`src/rtl/lib_switch_pkg.sv`:
```
// Shared helpers for the switch allocator: select-row to input-index conversion.
// Select rows are packed [0:N-1], so input 0 sits in the MSB of the row.
package lib_switch_pkg;

    localparam int MAX_PORTS = 32;

    // row holds a [0:n-1] select row right-aligned (input 0 at bit n-1).
    // Returns the lowest set input index, or n when the row is empty.
    function automatic int sel_to_idx(input logic [MAX_PORTS-1:0] row, input int n);
        int idx;
        idx = n;
        for (int b = 0; b < MAX_PORTS; b++) begin
            if (row[b] && b < n) begin
                idx = n - 1 - b;
            end
        end
        return idx;
    endfunction

endpackage

```
`src/rtl/lib_arbiter_rr_lock.sv`:
```
// Round-robin arbiter for one output with per-input grant locking; grant is registered
// (1 cycle from req to gnt). en=0 stalls the grant; ce=0 freezes all state.
module lib_arbiter_rr_lock
    import lib_switch_pkg::*;
#(
    parameter int N = 5
) (
    input  logic         clk,
    input  logic         reset_n,
    input  logic         ce,
    input  logic [0:N-1] req,
    input  logic [0:N-1] lock,
    input  logic         en,
    output logic [0:N-1] gnt
);

    localparam int IW = (N > 1) ? $clog2(N) : 1;

    logic [IW-1:0] ptr_q;
    logic [IW-1:0] ptr_d;
    logic [IW-1:0] owner_q;
    logic [IW-1:0] owner_d;
    logic          owner_vld_q;
    logic          owner_vld_d;
    logic [0:N-1]  gnt_q;
    logic [0:N-1]  gnt_d;
    logic [0:N-1]  pick;
    logic [IW-1:0] pick_idx;
    logic          lock_hit;

    // Two passes give the wrapped scan ptr..N-1 then 0..ptr-1.
    always_comb begin
        pick = '0;
        for (int k = 0; k < N; k++) begin
            if (pick == '0 && req[k] && IW'(k) >= ptr_q) begin
                pick[k] = 1'b1;
            end
        end
        for (int k = 0; k < N; k++) begin
            if (pick == '0 && req[k]) begin
                pick[k] = 1'b1;
            end
        end
    end

    assign pick_idx = IW'(sel_to_idx(32'(pick), N));
    assign lock_hit = owner_vld_q && lock[owner_q] && req[owner_q];

    always_comb begin
        gnt_d       = '0;
        owner_d     = owner_q;
        owner_vld_d = 1'b0;
        ptr_d       = ptr_q;
        if (lock_hit) begin
            // Stalled lock keeps ownership but drives no select.
            owner_vld_d = 1'b1;
            if (en) begin
                gnt_d[owner_q] = 1'b1;
            end
        end else if (en && (req != '0)) begin
            gnt_d       = pick;
            owner_d     = pick_idx;
            owner_vld_d = 1'b1;
            ptr_d       = (pick_idx == IW'(N - 1)) ? '0 : pick_idx + 1'b1;
        end
    end

    always_ff @(posedge clk) begin
        if (!reset_n) begin
            gnt_q       <= '0;
            owner_q     <= '0;
            owner_vld_q <= 1'b0;
            ptr_q       <= '0;
        end else if (ce) begin
            gnt_q       <= gnt_d;
            owner_q     <= owner_d;
            owner_vld_q <= owner_vld_d;
            ptr_q       <= ptr_d;
        end
    end

    assign gnt = gnt_q;

endmodule

```
`src/rtl/lib_switch_onehot_allocator.sv`:
```
// Switch allocator producing one-hot per-output input selects for the crossbar; 1 cycle
// req-to-select, no input-to-output combinational path. i_en stalls per output, ce freezes all.
module lib_switch_onehot_allocator
    import lib_switch_pkg::*;
#(
    parameter int N = 5,
    parameter int M = 5
) (
    input  logic                 clk,
    input  logic                 reset_n,
    input  logic                 ce,
    input  logic [0:N-1][0:M-1]  i_req,
    input  logic [0:N-1]         i_lock,
    input  logic [0:M-1]         i_en,
    output logic [0:M-1][0:N-1]  o_sel,
    output logic [0:N-1]         o_gnt
);

    logic [0:N-1][0:M-1] req_s;
    logic [0:N-1]        col [M];
    logic [0:N-1]        sel [M];

    // Keep only the lowest-index output per input so no input can win two outputs.
    always_comb begin
        req_s = '0;
        for (int n = 0; n < N; n++) begin
            for (int m = 0; m < M; m++) begin
                if (i_req[n][m] && req_s[n] == '0) begin
                    req_s[n][m] = 1'b1;
                end
            end
        end
    end

    always_comb begin
        for (int m = 0; m < M; m++) begin
            col[m] = '0;
            for (int n = 0; n < N; n++) begin
                col[m][n] = req_s[n][m];
            end
        end
    end

    for (genvar m = 0; m < M; m++) begin : g_arb
        lib_arbiter_rr_lock #(
            .N (N)
        ) u_arb (
            .clk     (clk),
            .reset_n (reset_n),
            .ce      (ce),
            .req     (col[m]),
            .lock    (i_lock),
            .en      (i_en[m]),
            .gnt     (sel[m])
        );
    end

    always_comb begin
        o_gnt = '0;
        for (int m = 0; m < M; m++) begin
            o_sel[m] = sel[m];
            o_gnt    = o_gnt | sel[m];
        end
    end

endmodule

```
`config.mk`:
```
export PLATFORM = asap7
export DESIGN_NAME = lib_switch_onehot_allocator
export DESIGN_NICKNAME = d
export VERILOG_FILES = /design/src/rtl/lib_switch_pkg.sv /design/src/rtl/lib_arbiter_rr_lock.sv /design/src/rtl/lib_switch_onehot_allocator.sv
export SDC_FILE = /design/constraint.sdc
export NUM_CORES = 1
export LEC_CHECK = 0
export BUFFER_PORTS_ARGS = -buffer_cell BUFx2_ASAP7_75t_R
export CAP_MARGIN = 20
export CORE_MARGIN = 1
export CORE_UTILIZATION = 60
export CORNER = WC
export CTS_CLUSTER_SIZE = 24
export DETAILED_ROUTE_END_ITERATION = 12
export PLACE_DENSITY = 0.85
export SLEW_MARGIN = 0
export SYNTH_ARGS = -nofsm -noshare
export SYNTH_HDL_FRONTEND = slang
export SYNTH_SLANG_ARGS = --single-unit
```
`constraint.sdc`:
```
# times in ps, capacitances in fF
create_clock -name clk -period 1200 [get_ports clk]
set_clock_uncertainty 5 [all_clocks]
set_input_delay 240 -clock clk [delete_from_list [all_inputs] [get_ports clk]]
set_output_delay 240 -clock clk [all_outputs]
set_load 5 [all_outputs]
```
`asap7_excerpts/config.mk`:
```
# From asap7/config.mk (excerpt)
# A value set with ?= is a default, which the design's own settings replace.
export DONT_USE_CELLS          = *x1p*_ASAP7* *xp*_ASAP7*
export DONT_USE_CELLS          += SDF* ICG*
export IO_PLACER_H             ?= M4
export IO_PLACER_V             ?= M5
export PLACE_DENSITY ?= 0.60
export MIN_ROUTING_LAYER       ?= M2
export MIN_CLK_ROUTING_LAYER   ?= M4
export MAX_ROUTING_LAYER       ?= M7
```
`asap7_excerpts/tech.lef`:
```
# From asap7/lef/asap7_tech_1x_201209.lef (excerpt)
LAYER M2
  TYPE ROUTING ;
  DIRECTION HORIZONTAL ;
  WIDTH 0.018 ;
  PITCH 0.045 0.036 ;
END M2
LAYER M3
  TYPE ROUTING ;
  DIRECTION VERTICAL ;
  PITCH 0.036 ;
  WIDTH 0.018 ;
END M3
LAYER M4
  TYPE ROUTING ;
  DIRECTION HORIZONTAL ;
  PITCH 0.048 ;
  WIDTH 0.024 ;
END M4
LAYER M5
  TYPE ROUTING ;
  DIRECTION VERTICAL ;
  PITCH 0.048 ;
  WIDTH 0.024 ;
END M5
LAYER M6
  TYPE ROUTING ;
  DIRECTION HORIZONTAL ;
  PITCH 0.064 ;
  WIDTH 0.032 ;
END M6
LAYER M7
  TYPE ROUTING ;
  DIRECTION VERTICAL ;
  PITCH 0.064 ;
  WIDTH 0.032 ;
  TYPE ROUTING ;
  DIRECTION VERTICAL ;
END M7
# From asap7/lef/asap7sc7p5t_28_R_1x_220121a.lef (excerpt)
SITE asap7sc7p5t
  CLASS CORE ;
  SIZE 0.054 BY 0.270 ;
END asap7sc7p5t
```
`asap7_excerpts/setRC.tcl`:
```
# From asap7/setRC.tcl (excerpt)
# Resistance in kohm and capacitance in fF, per um of wire. Final timing uses extracted values instead.
set_layer_rc -layer M2 -resistance 4.62311E-02 -capacitance 1.84542E-01
set_layer_rc -layer M3 -resistance 3.63251E-02 -capacitance 1.53955E-01
set_layer_rc -layer M4 -resistance 2.03083E-02 -capacitance 1.89434E-01
set_layer_rc -layer M5 -resistance 1.93005E-02 -capacitance 1.71593E-01
set_layer_rc -layer M6 -resistance 1.18619E-02 -capacitance 1.76146E-01
set_layer_rc -layer M7 -resistance 1.25311E-02 -capacitance 1.47030E-01
set_wire_rc -signal -resistance 3.23151E-02 -capacitance 1.73323E-01
set_wire_rc -clock -resistance 5.13971E-02 -capacitance 1.44549E-01
```
`asap7_excerpts/cells.lib`:
```
/* Excerpt of the cell library that the flow read, with its values unchanged. It holds, for a
   selection of cell families, the type with the most instances after synthesis (run 1). Some cells
   of the worst setup path after synthesis (run 1) are included. Some of that path's arcs have their
   delay table, in full. Of an arc's conditions, only those that set its delay on the path are kept.
   Further tables are examples, with their first few index points only. All files have the units and
   conditions of the first. Everything else is left out. */
/* asap7/lib/NLDM/asap7sc7p5t_INVBUF_RVT_SS_nldm_220122.lib.gz */
library (asap7sc7p5t_INVBUF_RVT_SS_nldm_211120) {
  delay_model : table_lookup;
  capacitive_load_unit (1,ff);
  leakage_power_unit : "1pW";
  time_unit : "1ps";
  voltage_unit : "1V";
  input_threshold_pct_fall : 50;
  input_threshold_pct_rise : 50;
  nom_temperature : 100;
  nom_voltage : 0.63;
  output_threshold_pct_fall : 50;
  output_threshold_pct_rise : 50;
  slew_lower_threshold_pct_fall : 10;
  slew_lower_threshold_pct_rise : 10;
  slew_upper_threshold_pct_fall : 90;
  slew_upper_threshold_pct_rise : 90;
  operating_conditions (PVT_0P63V_100C) {
    process : 1;
    temperature : 100;
    voltage : 0.63;
  }
  cell (INVx1_ASAP7_75t_R) {
    area : 0.04374;
    leakage_power () {
      value : 707.158;
    }
    pin (Y) {
      direction : output;
      function : "!A";
      max_capacitance : 46.08;
    }
    pin (A) {
      direction : input;
      capacitance : 0.578766;
    }
  }
}
/* asap7/lib/NLDM/asap7sc7p5t_OA_RVT_SS_nldm_211120.lib.gz */
library (asap7sc7p5t_OA_RVT_SS_nldm_211120) {
  lu_table_template (delay_template_7x7_x1) {
    variable_1 : input_net_transition;
    variable_2 : total_output_net_capacitance;
  }
  cell (OA21x2_ASAP7_75t_R) {
    area : 0.10206;
    leakage_power () {
      value : 2495.68;
    }
    pin (Y) {
      direction : output;
      function : "(A1 * B) + (A2 * B)";
      max_capacitance : 92.16;
    }
    pin (A1) {
      direction : input;
      capacitance : 0.513005;
    }
    pin (A2) {
      direction : input;
      capacitance : 0.542924;
    }
    pin (B) {
      direction : input;
      capacitance : 0.531608;
    }
  }
  cell (OA222x2_ASAP7_75t_R) {
    area : 0.17496;
    pin (Y) {
      direction : output;
      function : "(A1 * B1 * C1) + (A1 * B1 * C2) + (A1 * B2 * C1) + (A1 * B2 * C2) + (A2 * B1 * C1) + (A2 * B1 * C2) + (A2 * B2 * C1) + (A2 * B2 * C2)";
      max_capacitance : 92.16;
      timing () {
        related_pin : "A1";
        timing_sense : positive_unate;
        timing_type : combinational;
        when : "(!A2 * !B1 * B2 * !C1 * C2)";
        cell_rise (delay_template_7x7_x1) {
          index_1 ("5, 10, 20, 40, 80, 160, 320");
          index_2 ("1.44, 2.88, 5.76, 11.52, 23.04, 46.08, 92.16");
          values ( \
            "46.6271, 53.635, 65.0939, 85.1454, 122.82, 196.962, 344.675", \
            "47.9942, 54.9735, 66.4449, 86.4865, 124.174, 198.308, 346.019", \
            "50.7657, 57.7305, 69.2376, 89.274, 126.963, 201.099, 348.817", \
            "57.0483, 64.0109, 75.572, 95.6208, 133.31, 207.417, 355.093", \
            "68.8485, 75.9444, 87.3506, 107.355, 145.075, 219.22, 366.945", \
            "86.7314, 93.9654, 105.779, 126.219, 164.078, 238.111, 385.876", \
            "111.419, 119.432, 131.669, 151.717, 190.166, 264.534, 412.534" \
          );
        }
      }
    }
    pin (A1) {
      direction : input;
      capacitance : 0.547698;
    }
    pin (A2) {
      direction : input;
      capacitance : 0.503609;
    }
    pin (B1) {
      direction : input;
      capacitance : 0.502966;
    }
    pin (B2) {
      direction : input;
      capacitance : 0.459645;
    }
    pin (C1) {
      direction : input;
      capacitance : 0.506426;
    }
    pin (C2) {
      direction : input;
      capacitance : 0.476348;
    }
  }
}
/* asap7/lib/NLDM/asap7sc7p5t_SEQ_RVT_SS_nldm_220123.lib */
library (asap7sc7p5t_SEQ_RVT_SS_nldm_220123) {
  power_lut_template (passive_power_template_7x1) {
    variable_1 : input_transition_time;
  }
  cell (DFFHQNx1_ASAP7_75t_R) {
    area : 0.2916;
    leakage_power () {
      value : 3148.24;
    }
    pin (QN) {
      direction : output;
      function : "IQN";
      max_capacitance : 46.08;
    }
    pin (CLK) {
      direction : input;
      capacitance : 0.446638;
      internal_power () {
        when : "(!D * !QN)";
        fall_power (passive_power_template_7x1) {
          index_1 ("5, 10");
          values ( \
            "0.451302, 0.449199" \
          );
        }
      }
    }
    pin (D) {
      direction : input;
      capacitance : 0.524726;
    }
    ff (IQN,IQNN) {
      clocked_on : "CLK";
      next_state : "!D";
    }
  }
}
/* asap7/lib/NLDM/asap7sc7p5t_SIMPLE_RVT_SS_nldm_211120.lib.gz */
library (asap7sc7p5t_SIMPLE_RVT_SS_nldm_211120) {
  lu_table_template (delay_template_7x7_x1) {
    variable_1 : input_net_transition;
    variable_2 : total_output_net_capacitance;
  }
  power_lut_template (power_template_7x7_x1) {
    variable_1 : input_transition_time;
    variable_2 : total_output_net_capacitance;
  }
  cell (AND2x2_ASAP7_75t_R) {
    area : 0.08748;
    leakage_power () {
      value : 2258.46;
    }
    pin (Y) {
      direction : output;
      function : "(A * B)";
      max_capacitance : 92.16;
      internal_power () {
        related_pin : "B";
        rise_power (power_template_7x7_x1) {
          index_1 ("5, 10");
          index_2 ("1.44, 2.88");
          values ( \
            "0.138848, 0.144898", \
            "0.13715, 0.142799" \
          );
        }
      }
    }
    pin (A) {
      direction : input;
      capacitance : 0.447496;
    }
    pin (B) {
      direction : input;
      capacitance : 0.490388;
    }
  }
  cell (NOR3x1_ASAP7_75t_R) {
    area : 0.16038;
    pin (Y) {
      direction : output;
      function : "(!A * !B * !C)";
      max_capacitance : 46.08;
      timing () {
        related_pin : "B";
        timing_sense : negative_unate;
        timing_type : combinational;
        cell_fall (delay_template_7x7_x1) {
          index_1 ("5, 10, 20, 40, 80, 160, 320");
          index_2 ("0.72, 1.44, 2.88, 5.76, 11.52, 23.04, 46.08");
          values ( \
            "14.367, 18.0384, 25.2198, 39.2766, 67.3111, 123.048, 234.597", \
            "15.9995, 19.7316, 26.9154, 40.9856, 68.9479, 124.771, 236.282", \
            "19.6017, 23.2629, 30.4807, 44.7168, 72.6991, 128.522, 239.86", \
            "26.3265, 30.6084, 38.2149, 52.3979, 80.2559, 136.139, 247.342", \
            "36.0938, 42.0527, 51.9829, 67.6754, 95.5569, 151.123, 262.358", \
            "50.4826, 58.5274, 71.9754, 93.5565, 126.854, 182.256, 293.29", \
            "72.2316, 83.1161, 101.362, 131.093, 176.276, 244.768, 356.81" \
          );
        }
      }
    }
    pin (A) {
      direction : input;
      capacitance : 1.23665;
    }
    pin (B) {
      direction : input;
      capacitance : 1.19875;
    }
    pin (C) {
      direction : input;
      capacitance : 1.15363;
    }
  }
}
```
# Yosys cells after proc, flatten, opt, wreduce, memory -nomap -nowiden
# Cells that the tools add are included.
# totals
input_bits,38
reg_bits,60
out_inout_bits,30
# classes
bitwise_logic,24
n_lt_le_gt_ge,35
n_addsub,5
n_mux,170
eq_ne,5
reduce_logical,175
# ops
cell,n
5-bit zero test,25
1-bit two-way mux,115
1-bit logical AND,110
3-bit two-way mux,25
5-bit two-way mux,15
4-bit zero test,10
1-bit binary-select mux with 3-bit select,10
1-bit by 3-bit >= comparator with 1-bit output (first input constant),10
2-bit by 3-bit >= comparator with 1-bit output (first input constant),10
3-bit zero test,10
5-bit nonzero test,5
4-bit >= comparator (second input constant),5
2-bit zero test,10
4-bit by 1-bit less-than comparator with 1-bit output (second input constant),5
3-bit inverter with 4-bit output,5
5-bit bitwise OR,4
3-bit by 1-bit adder with 3-bit output (second input constant),5
1-bit demux with 3-bit select,5
3-bit == test (second input constant),5
3-bit >= comparator (first input constant),5
1-bit inverter,15
3-bit AND reduction,5

# Longest topological paths before layout
# Gate-level depths: netlist (run 1).
# depth
word_depth,53
depth_mapped,10

# Modules after synthesis
# Synthesis (run 1) repeated with hierarchy kept, for this count alone.
# unflattened
cells_unflattened,709
hier_area_um2,79.709
# modules_own_cells
module,area_per_inst_um2,seq_area_each_um2,instances,cells_per_inst
lib_arbiter_rr_lock at g_arb[1].u_arb ...,15.674,3.499,3,136
lib_arbiter_rr_lock at g_arb[0].u_arb,14.857,3.499,1,133
lib_arbiter_rr_lock at g_arb[4].u_arb,14.041,3.499,1,123
lib_switch_onehot_allocator,3.791,0.000,1,45

# Worst setup path after synthesis (run 1)
# Ideal clock, no wire load.
# synth_path
path_type,in2reg
startpoint,input i_req[18] (netlist name)
endpoint,register g_arb[3].u_arb.owner_q[0]
slack_ps,503.9
arrival_ps,663.5
setup_ps,27.6
n_path_buf,3
stages,10
cell_sequence,BUFx3 > NOR3x1 > NAND2x1 > OA222x2 > AO221x1 > AND3x1 > BUFx2 > AND3x1 > AO32x1 > BUFx2
# synth_via
elab_chain_cells,43
elab_cells_between_ends,51
cone_classes,mux: 20; bitwise: 1; reduce/logical: 30
# synth_lines
element,line,text
from (decl),lib_switch_onehot_allocator.sv:12,"input logic [0:N-1][0:M-1] i_req,"
1-bit logical AND (*),lib_switch_onehot_allocator.sv:28,if (i_req[n][m] && req_s[n] == '0) begin
1-bit two-way mux (*),lib_switch_onehot_allocator.sv:28,
2-bit zero test,lib_switch_onehot_allocator.sv:28,
1-bit logical AND,lib_switch_onehot_allocator.sv:28,
1-bit two-way mux,lib_switch_onehot_allocator.sv:28,
3-bit zero test (*),lib_switch_onehot_allocator.sv:28,
1-bit logical AND (*),lib_switch_onehot_allocator.sv:28,
1-bit two-way mux (*),lib_switch_onehot_allocator.sv:28,
(+24 left out),n/a,
5-bit zero test,lib_arbiter_rr_lock.sv:40,if (pick == '0 && req[k]) begin
1-bit logical AND,lib_arbiter_rr_lock.sv:40,
1-bit two-way mux,lib_arbiter_rr_lock.sv:40,
5-bit zero test,lib_arbiter_rr_lock.sv:40,
1-bit logical AND,lib_arbiter_rr_lock.sv:40,
1-bit two-way mux,lib_arbiter_rr_lock.sv:40,
1-bit two-way mux,lib_switch_pkg.sv:13,if (row[b] && b < n) begin
3-bit two-way mux (4 in series),lib_switch_pkg.sv:13,
to (signal assigned),lib_arbiter_rr_lock.sv:76,owner_q <= owner_d;
to (decl),lib_arbiter_rr_lock.sv:21,logic [IW-1:0] owner_q;
# Every way passes the cells marked *; elsewhere a longest branch is shown, timed or not. The select of a mux whose other input is x is not followed.
# A chain may end at the register's enable or synchronous reset.

# Worst setup path in the final report (run 1)
# layout_path
startpoint,input i_req[19] (netlist name)
endpoint,register g_arb[3].u_arb.gnt_q (netlist bit g_arb[3].u_arb.gnt[4])
# layout_via
elab_chain_cells,42
elab_cells_between_ends,48
cone_classes,mux: 18; bitwise: 1; reduce/logical: 29
# layout_lines
element,line,text
1-bit two-way mux (*),lib_switch_onehot_allocator.sv:28,
1-bit inverter,lib_switch_onehot_allocator.sv:28,
1-bit logical AND,lib_switch_onehot_allocator.sv:28,
1-bit two-way mux,lib_switch_onehot_allocator.sv:28,
2-bit zero test,lib_switch_onehot_allocator.sv:28,
1-bit logical AND,lib_switch_onehot_allocator.sv:28,
1-bit two-way mux,lib_switch_onehot_allocator.sv:28,
3-bit zero test (*),lib_switch_onehot_allocator.sv:28,
(+26 left out),n/a,
5-bit zero test,lib_arbiter_rr_lock.sv:40,
1-bit logical AND,lib_arbiter_rr_lock.sv:40,
1-bit two-way mux,lib_arbiter_rr_lock.sv:40,
5-bit zero test,lib_arbiter_rr_lock.sv:40,
1-bit logical AND,lib_arbiter_rr_lock.sv:40,
1-bit two-way mux,lib_arbiter_rr_lock.sv:40,
5-bit two-way mux,lib_arbiter_rr_lock.sv:60,end else if (en && (req != '0)) begin
5-bit two-way mux (*),lib_arbiter_rr_lock.sv:54,if (lock_hit) begin
to (signal assigned),lib_arbiter_rr_lock.sv:75,gnt_q <= gnt_d;
to (decl),lib_arbiter_rr_lock.sv:25,logic [0:N-1] gnt_q;
# Marked as above.

# The excerpt's cells in the synthesized netlist (run 1)
# synth_cell_usage
cell,n,total_area_um2
INVx1,86,3.762
DFFHQNx1,60,17.496
AND2x2,60,5.249
OA21x2,46,4.695
NOR3x1,6,0.962
OA222x2,1,0.175
other types (37),368,38.666
all cells,627,71.005

# Cell delays on the worst setup path before layout (run 1)
# Ideal clock, no wire load.
# synth_launch
path_type,in2reg
input_arrival_ps,240.0
# synth_path_arcs
cell,pins,edge_in_out,input_transition_ps,fanout,load_fF,cell_delay_ps,out_arrival_ps
BUFx3,A -> Y,rise -> rise,0.0,7,5.02,28.6,268.6
NOR3x1,B -> Y,rise -> fall,30.0,6,3.88,39.3,307.9
NAND2x1,B -> Y,fall -> rise,53.1,4,2.56,41.2,349.1
OA222x2,A1 -> Y,rise -> rise,50.4,1,0.43,55.2,404.3
AO221x1,A1 -> Y,rise -> rise,17.8,4,3.41,61.1,465.4
AND3x1,B -> Y,rise -> rise,57.5,2,1.02,47.9,513.3
BUFx2,A -> Y,rise -> rise,25.1,10,6.46,48.9,562.2
AND3x1,B -> Y,rise -> rise,51.2,1,0.37,41.4,603.5
AO32x1,B2 -> Y,rise -> rise,16.3,1,0.51,33.8,637.3
BUFx2,A -> Y,rise -> rise,18.9,1,0.52,26.2,663.5
# synth_capture
arrival_ps,663.5
t_required_ps,1167.4
slack_ps,503.9

==> reports/results.tsv, run 1 <==
metric	value	unit
outcome	finished clean	
FF+latch count, synth	60	
chip height	12.9	um
antenna cells	0	
CP top delay family	simple AND/OR/NAND/NOR gates	
Pwr Total	134	uW
Synth Cell Area	71.0	um^2
M3 usage in global routing	24.8	%
CTS Root Cell	BUFx4	
R2R Path Start	g_arb[3].u_arb.owner_q[0]	
TritonCTS clock tree	built	
Worst Hold Class	reg2reg	
Comb pwr share	26.0	%
crit path max fanout	11	
DRC	0	
largest stage delay on the critical path	100	ps
Syn Area/Cell	0.113	um^2
cts repair resizes	0	
htree depth	3	
hpwl dp	1340	um
Critical Path RT	1267	ps
Post-Synthesis Net Count	665	
CTS Buf Count	9	
PortBufs	67	
GR Util M2	28.6	%
Final Hold Vio Count	0	
final wirelength	1720	um
First-pass DRT Iterations	4	
Flop pwr share	38.7	%
Max Cap Viol	0	
largest net degree at the start of global routing	36	
Startpoint Class	input pin	
Pint	94.3	uW
ANT nets after route	0	
Clk pwr share	35.3	%
final setup TNS	0	ps
Initial Util	62.4	%
final setup violation count	0	
Clk pin slew, worst setup/hold paths	33	ps
worst-case clock buffer depth	2	
WP buf/inv	1	
GRT M4 Usage	3.79	%
Die ar.	166	um^2
Worst-Margin Slew	197	ps
Worst EP arrival	760	ps
CP startpoint	i_req[19]	
fraction of layout cells with a size suffix above 1	37.5	%
worst hold margin	91.4	ps
Syn. warnings	1	
Finished Cell Area	77.4	um^2
Period Utilization, post-route	57.8	%
leakage	993	nW
P_sw	38.7	uW
Area growth syn-to-layout	9.03	%
number of global-route vias before repair	5572	
clock sinks	60	
later-pin clock latency in the skew report	93	ps
Max-slew headroom	38.4	%
Cells after Synth	627	
CP max-delay cell	AND3x1	
Tot GR Track Use	12.5	%
Post-CTS Setup Bufs	0	
final net count	703	
multi-input combinational cell area	46.5	um^2
hold_buf cts	0	
GRT overflow	0	
Register Area	17.5	um^2
synth unique cells	43	
die width	12.9	um
peak supply drop	1.02	mV
sw frac	28.9	%
Placed Instance Area	75.1	um^2
GP Congestion	0.633	
vias	6172	
IO Count	68	
minimum clock period	693	ps
first-pass GRT wire length	2660	um
via/cell ratio	8.25	
post-synthesis sequential area ratio	24.6	%
Worst setup EP type	flop	
Final Util	68.1	%
P per Cell Area	1730	mW/mm^2
GRT busiest layer	M2	
highest clock rate	1440	MHz
max-slew violation count	0	
hold_sp	g_arb[3].u_arb.owner_vld_q	
CORE AREA	114	um^2
initial DRC count	208	
critical-path cell list	BUFx2 -> NOR3x1 -> NAND2x1 -> OA222x2 -> AO221x1 -> AND3x1 -> AND4x1 -> AO21x1 -> OA21x2	
drt wl/cell	2.30	um
row count	39	
RSZ-0062 raised after global routing	no	
critical path class	in2reg	
number of fill cells	643	
==> flip-flops by register name (all words and copies together) (netlist names) <==
register	count
g_arb.u_arb.ptr_q	15
g_arb.u_arb.owner_q	15
g_arb.u_arb.gnt	25
g_arb.u_arb.owner_vld_q	5
==> power by group through the flow <==
stage	Combinational, mW	Sequential [mW]	Clock (mW)
5_1_grt	0.0361	0.0520	0.0492
3_5_place_dp	0.0343	0.0536	0
4_1_cts	0.0345	0.0519	0.0474
2_1_floorplan	0.0296	0.0528	0
3_3_place_gp	0.0339	0.0536	0
6_report	0.0348	0.0519	0.0473
==> cells in the mapped netlist, drive strengths merged <==
master  number  area share (%)
AO222        4            0.99
OAI22        3            0.62
NOR2        28             3.4
OAI21        7             1.1
NOR3         6             1.4
DFFHQN      60              25
AO22         3            0.55
AOI21       11             1.8
OA211       26             4.3
OA22         1            0.21
NAND2       36             4.5
AO21        46             5.7
AND2        60             7.4
AND5        11             1.8
AO32        21             3.4
AO33         2            0.41
AO211        1            0.33
OR4         11             1.6
OR3         13             1.6
OR5          4            0.70
AND4        20             2.9
AOI221       4             1.1
BUF         42             4.6
OA21        46             6.6
AND3        42             5.2
AOI22        1            0.21
AO221        8             1.6
OA222        1            0.25
NAND3        2            0.45
AOI211       3            0.74
OA221        1            0.33
AO31         3            0.99
OR2          7            0.99
INV         86             5.3
OA31         7             2.2
==> layout make-up <==
class,instances,area share [%]
sequential,60,22.6
multi-input combinational,439,60.1
clock buffer,16,3.05
timing repair buffer,69,6.50
inverter,86,4.86
tap,78,2.94
==> per-layer routing <==
metal	part of all wire [%]	wire length [um]	vias up
M4	14	244	77
M6	0	0	0
M7	0	0	-
M3	48	826	581
M2	34	583	3176
M1	-	-	2338
M5	3.9	68	0
==> layout by cell type (no fill, tap or decap), drive strengths merged <==
cell,instances
NAND2,36
OA31,7
OA21,46
AO33,2
OR2,7
AO221,8
OA22,1
AND2,60
OA222,1
NOR2,28
BUF,85
AO211,1
AOI22,1
OAI22,3
OR4,11
AO222,4
AO31,3
AOI21,11
AND4,20
AOI211,3
AO22,3
INV,86
OR3,13
AND3,42
OAI21,7
AO32,21
AND5,11
OR5,4
OA221,1
NAND3,2
NOR3,6
DFFHQN,60
AO21,46
AOI221,4
OA211,26
==> worst register-to-register path: stages, from the launching register on <==
cell	delay, ps
DFFHQNx1	127
INVx1	63
NAND2x1	35
OA222x2	53
AO221x1	64
AND3x1	100
AND4x1	70
AO21x1	27
OA21x2	32
==> path summary, 6_finish.rpt <==
| path | slack, ps | endpoint | cells past startpoint |
|---|---|---|---|
| setup / recovery | 507 | g_arb[3].u_arb.gnt[4] | 9 |
| hold / removal | 91 | g_arb[3].u_arb.owner_vld_q | 1 |
| setup reg to reg | 607 | g_arb[3].u_arb.gnt[4] | 8 |
| hold reg to reg | 91 | g_arb[3].u_arb.owner_vld_q | 1 |
==> stage by stage <==
step                      cells  setup WS [ps]
after floorplan             627            504
after global placement      732            436
after detailed placement    732            417
after CTS                   748            517
after global routing        748            507
final                       748            507
==> kinds of logic (layout without fill, tap and decap cells) <==
kind of cell / count (synthesis) / in the layout / share of synthesized area (%)
AND/OR/NAND/NOR: 240 / 240 / 32.0
AO/OA/AOI/OAI: 199 / 199 / 33.5
buffers and inverters: 128 / 171 / 9.88
flip-flops: 60 / 60 / 24.6
No activity file was read; power rests on OpenSTA's default activity.
==> run 2, diff against run 1 <==
Settings changed: CORE_UTILIZATION 60 to 54, PLACE_DENSITY 0.85 to 0.81.
Clock period 1200 ps to 610 ps, I/O delays scaled along.
==> reports/results.tsv, run 2 (synthesized netlist as in run 1, its figures left out) <==
metric	value	unit
CORE AREA	129	um^2
worst-case clock buffer depth	2	
initial DRC count	165	
largest net degree at the start of global routing	29	
Max Cap Viol	0	
First-pass DRT Iterations	4	
dpl cells	757	
Tot GR Track Use	11.8	%
max FFs per register	25	
vias	6302	
final setup TNS	0	ps
first-pass GRT wire length	2740	um
chip height	13.5	um
largest stage delay on the critical path	126	ps
critical-path cell list	INVx1 -> NAND2x1 -> OA222x2 -> AO221x1 -> AND3x1 -> BUFx2 -> AO32x1 -> OA21x2	
Die ar.	181	um^2
Period Utilization, post-route	89.0	%
Clk pin slew, worst setup/hold paths	29	ps
M2 wire length	598	um
htree depth	3	
outcome	finished clean	
Worst Hold Class	reg2reg	
Final Hold Vio Count	0	
routed wl M4	239	um
GP Congestion	0.599	
row count	42	
most common cell after layout, fill and taps aside	BUFx2	
PortBufs	67	
Worst-Margin Slew	156	ps
max-slew violation count	0	
Max-slew headroom	51.3	%
uppermost layer routed	M6	
drt wl/cell	2.29	um
Initial Util	55.0	%
most frequent cells in the layout	BUFx2, INVx1, AND2x2, DFFHQNx1	
later-pin clock latency in the skew report	92	ps
Startpoint Class	flop	
P per Cell Area	3100	mW/mm^2
ANT nets after route	0	
Area growth syn-to-layout	10.5	%
hold_buf cts	0	
antenna cells	0	
final wirelength	1770	um
TritonCTS clock tree	built	
Worst EP arrival	609	ps
via/cell ratio	8.17	
CTS Buf Count	9	
leakage	1010	nW
routed wl M3	865	um
Non-Filler Instances	771	
DRC	0	
fraction of layout cells with a size suffix above 1	39.2	%
hpwl dp	1400	um
CTS Root Cell	BUFx4	
CP top delay family	compound AO/OA/AOI/OAI gates	
WP buf/inv	2	
clock sinks	60	
die width	13.5	um
Worst setup EP type	flop	
peak supply drop	1.07	mV
number of global-route vias before repair	5727	
final net count	722	
final setup violation count	0	
GRT overflow	0	
highest clock rate	1840	MHz
crit path max fanout	9	
critical path class	reg2reg	
Critical Path RT	677	ps
cts repair resizes	0	
Post-CTS Setup Bufs	0	
RSZ-0062 raised after global routing	no	
IO Count	68	
CP max-delay cell	DFFHQNx1	
number of fill cells	682	
minimum clock period	543	ps
Final Util	60.7	%
## run 2: changes by cell type in the layout (fill, tap and decap cells not counted)
cell	delta
BUFx2	+16
BUFx3	+2
BUFx10	-1
BUFx24	-1
BUFx6f	+1
INVx1	-1
INVx2	+1
## run 2: power by group
group / total, mW / internal (mW) / switching (mW)
combinational: 0.0695 / 0.0312 / 0.0374
clock: 0.0718 / 0.0403 / 0.0316
sequential: 0.102 / 0.0971 / 0.00483
## run 2: path summary, 6_finish.rpt
check             cells past startpoint                  startpoint  slack [ps]                    endpoint
setup / recovery                      8   g_arb[3].u_arb.owner_q[0]          67       g_arb[3].u_arb.gnt[0]
hold / removal                        1  g_arb[3].u_arb.owner_vld_q          86  g_arb[3].u_arb.owner_vld_q
setup reg to reg                      8   g_arb[3].u_arb.owner_q[0]          67       g_arb[3].u_arb.gnt[0]
hold reg to reg                       1  g_arb[3].u_arb.owner_vld_q          86  g_arb[3].u_arb.owner_vld_q
## run 2: layout make-up
| cell class | count | area, um^2 | area share (%) |
|---|---|---|---|
| Sequential cell | 60 | 17.5 | 22.3 |
| Timing Repair Buffer | 88 | 6.52 | 8.31 |
| Multi-Input combinational cell | 439 | 46.5 | 59.3 |
| Inverter | 86 | 3.78 | 4.81 |
| Clock buffer | 14 | 1.72 | 2.19 |
| Tap cell | 84 | 2.45 | 3.12 |
## run 2: per-stage QoR
| stage | hold slack (ps) | cell area [um^2] | power [mW] | setup slack (ps) |
|---|---|---|---|---|
| 4_1_cts | 85.4 | 78.5 | 0.243 | 72.3 |
| 3_3_place_gp | 82.8 | 76.7 | 0.173 | 20.9 |
| 5_1_grt | 87.7 | 78.5 | 0.250 | 46.7 |
| 2_1_floorplan | 78.4 | 71.0 | 0.161 | 31.9 |
| 3_5_place_dp | 83.4 | 76.7 | 0.174 | 15.9 |
| 6_report | 85.7 | 78.5 | 0.243 | 67.1 |
## run 2: per-layer routing
metal | global-route usage (%) | vias up
M1 | - | 2374
M2 | 25.4 | 3301
M3 | 24.5 | 555
M4 | 4.37 | 68
M5 | 3.23 | 4
M6 | 0 | 0
M7 | 0 | -
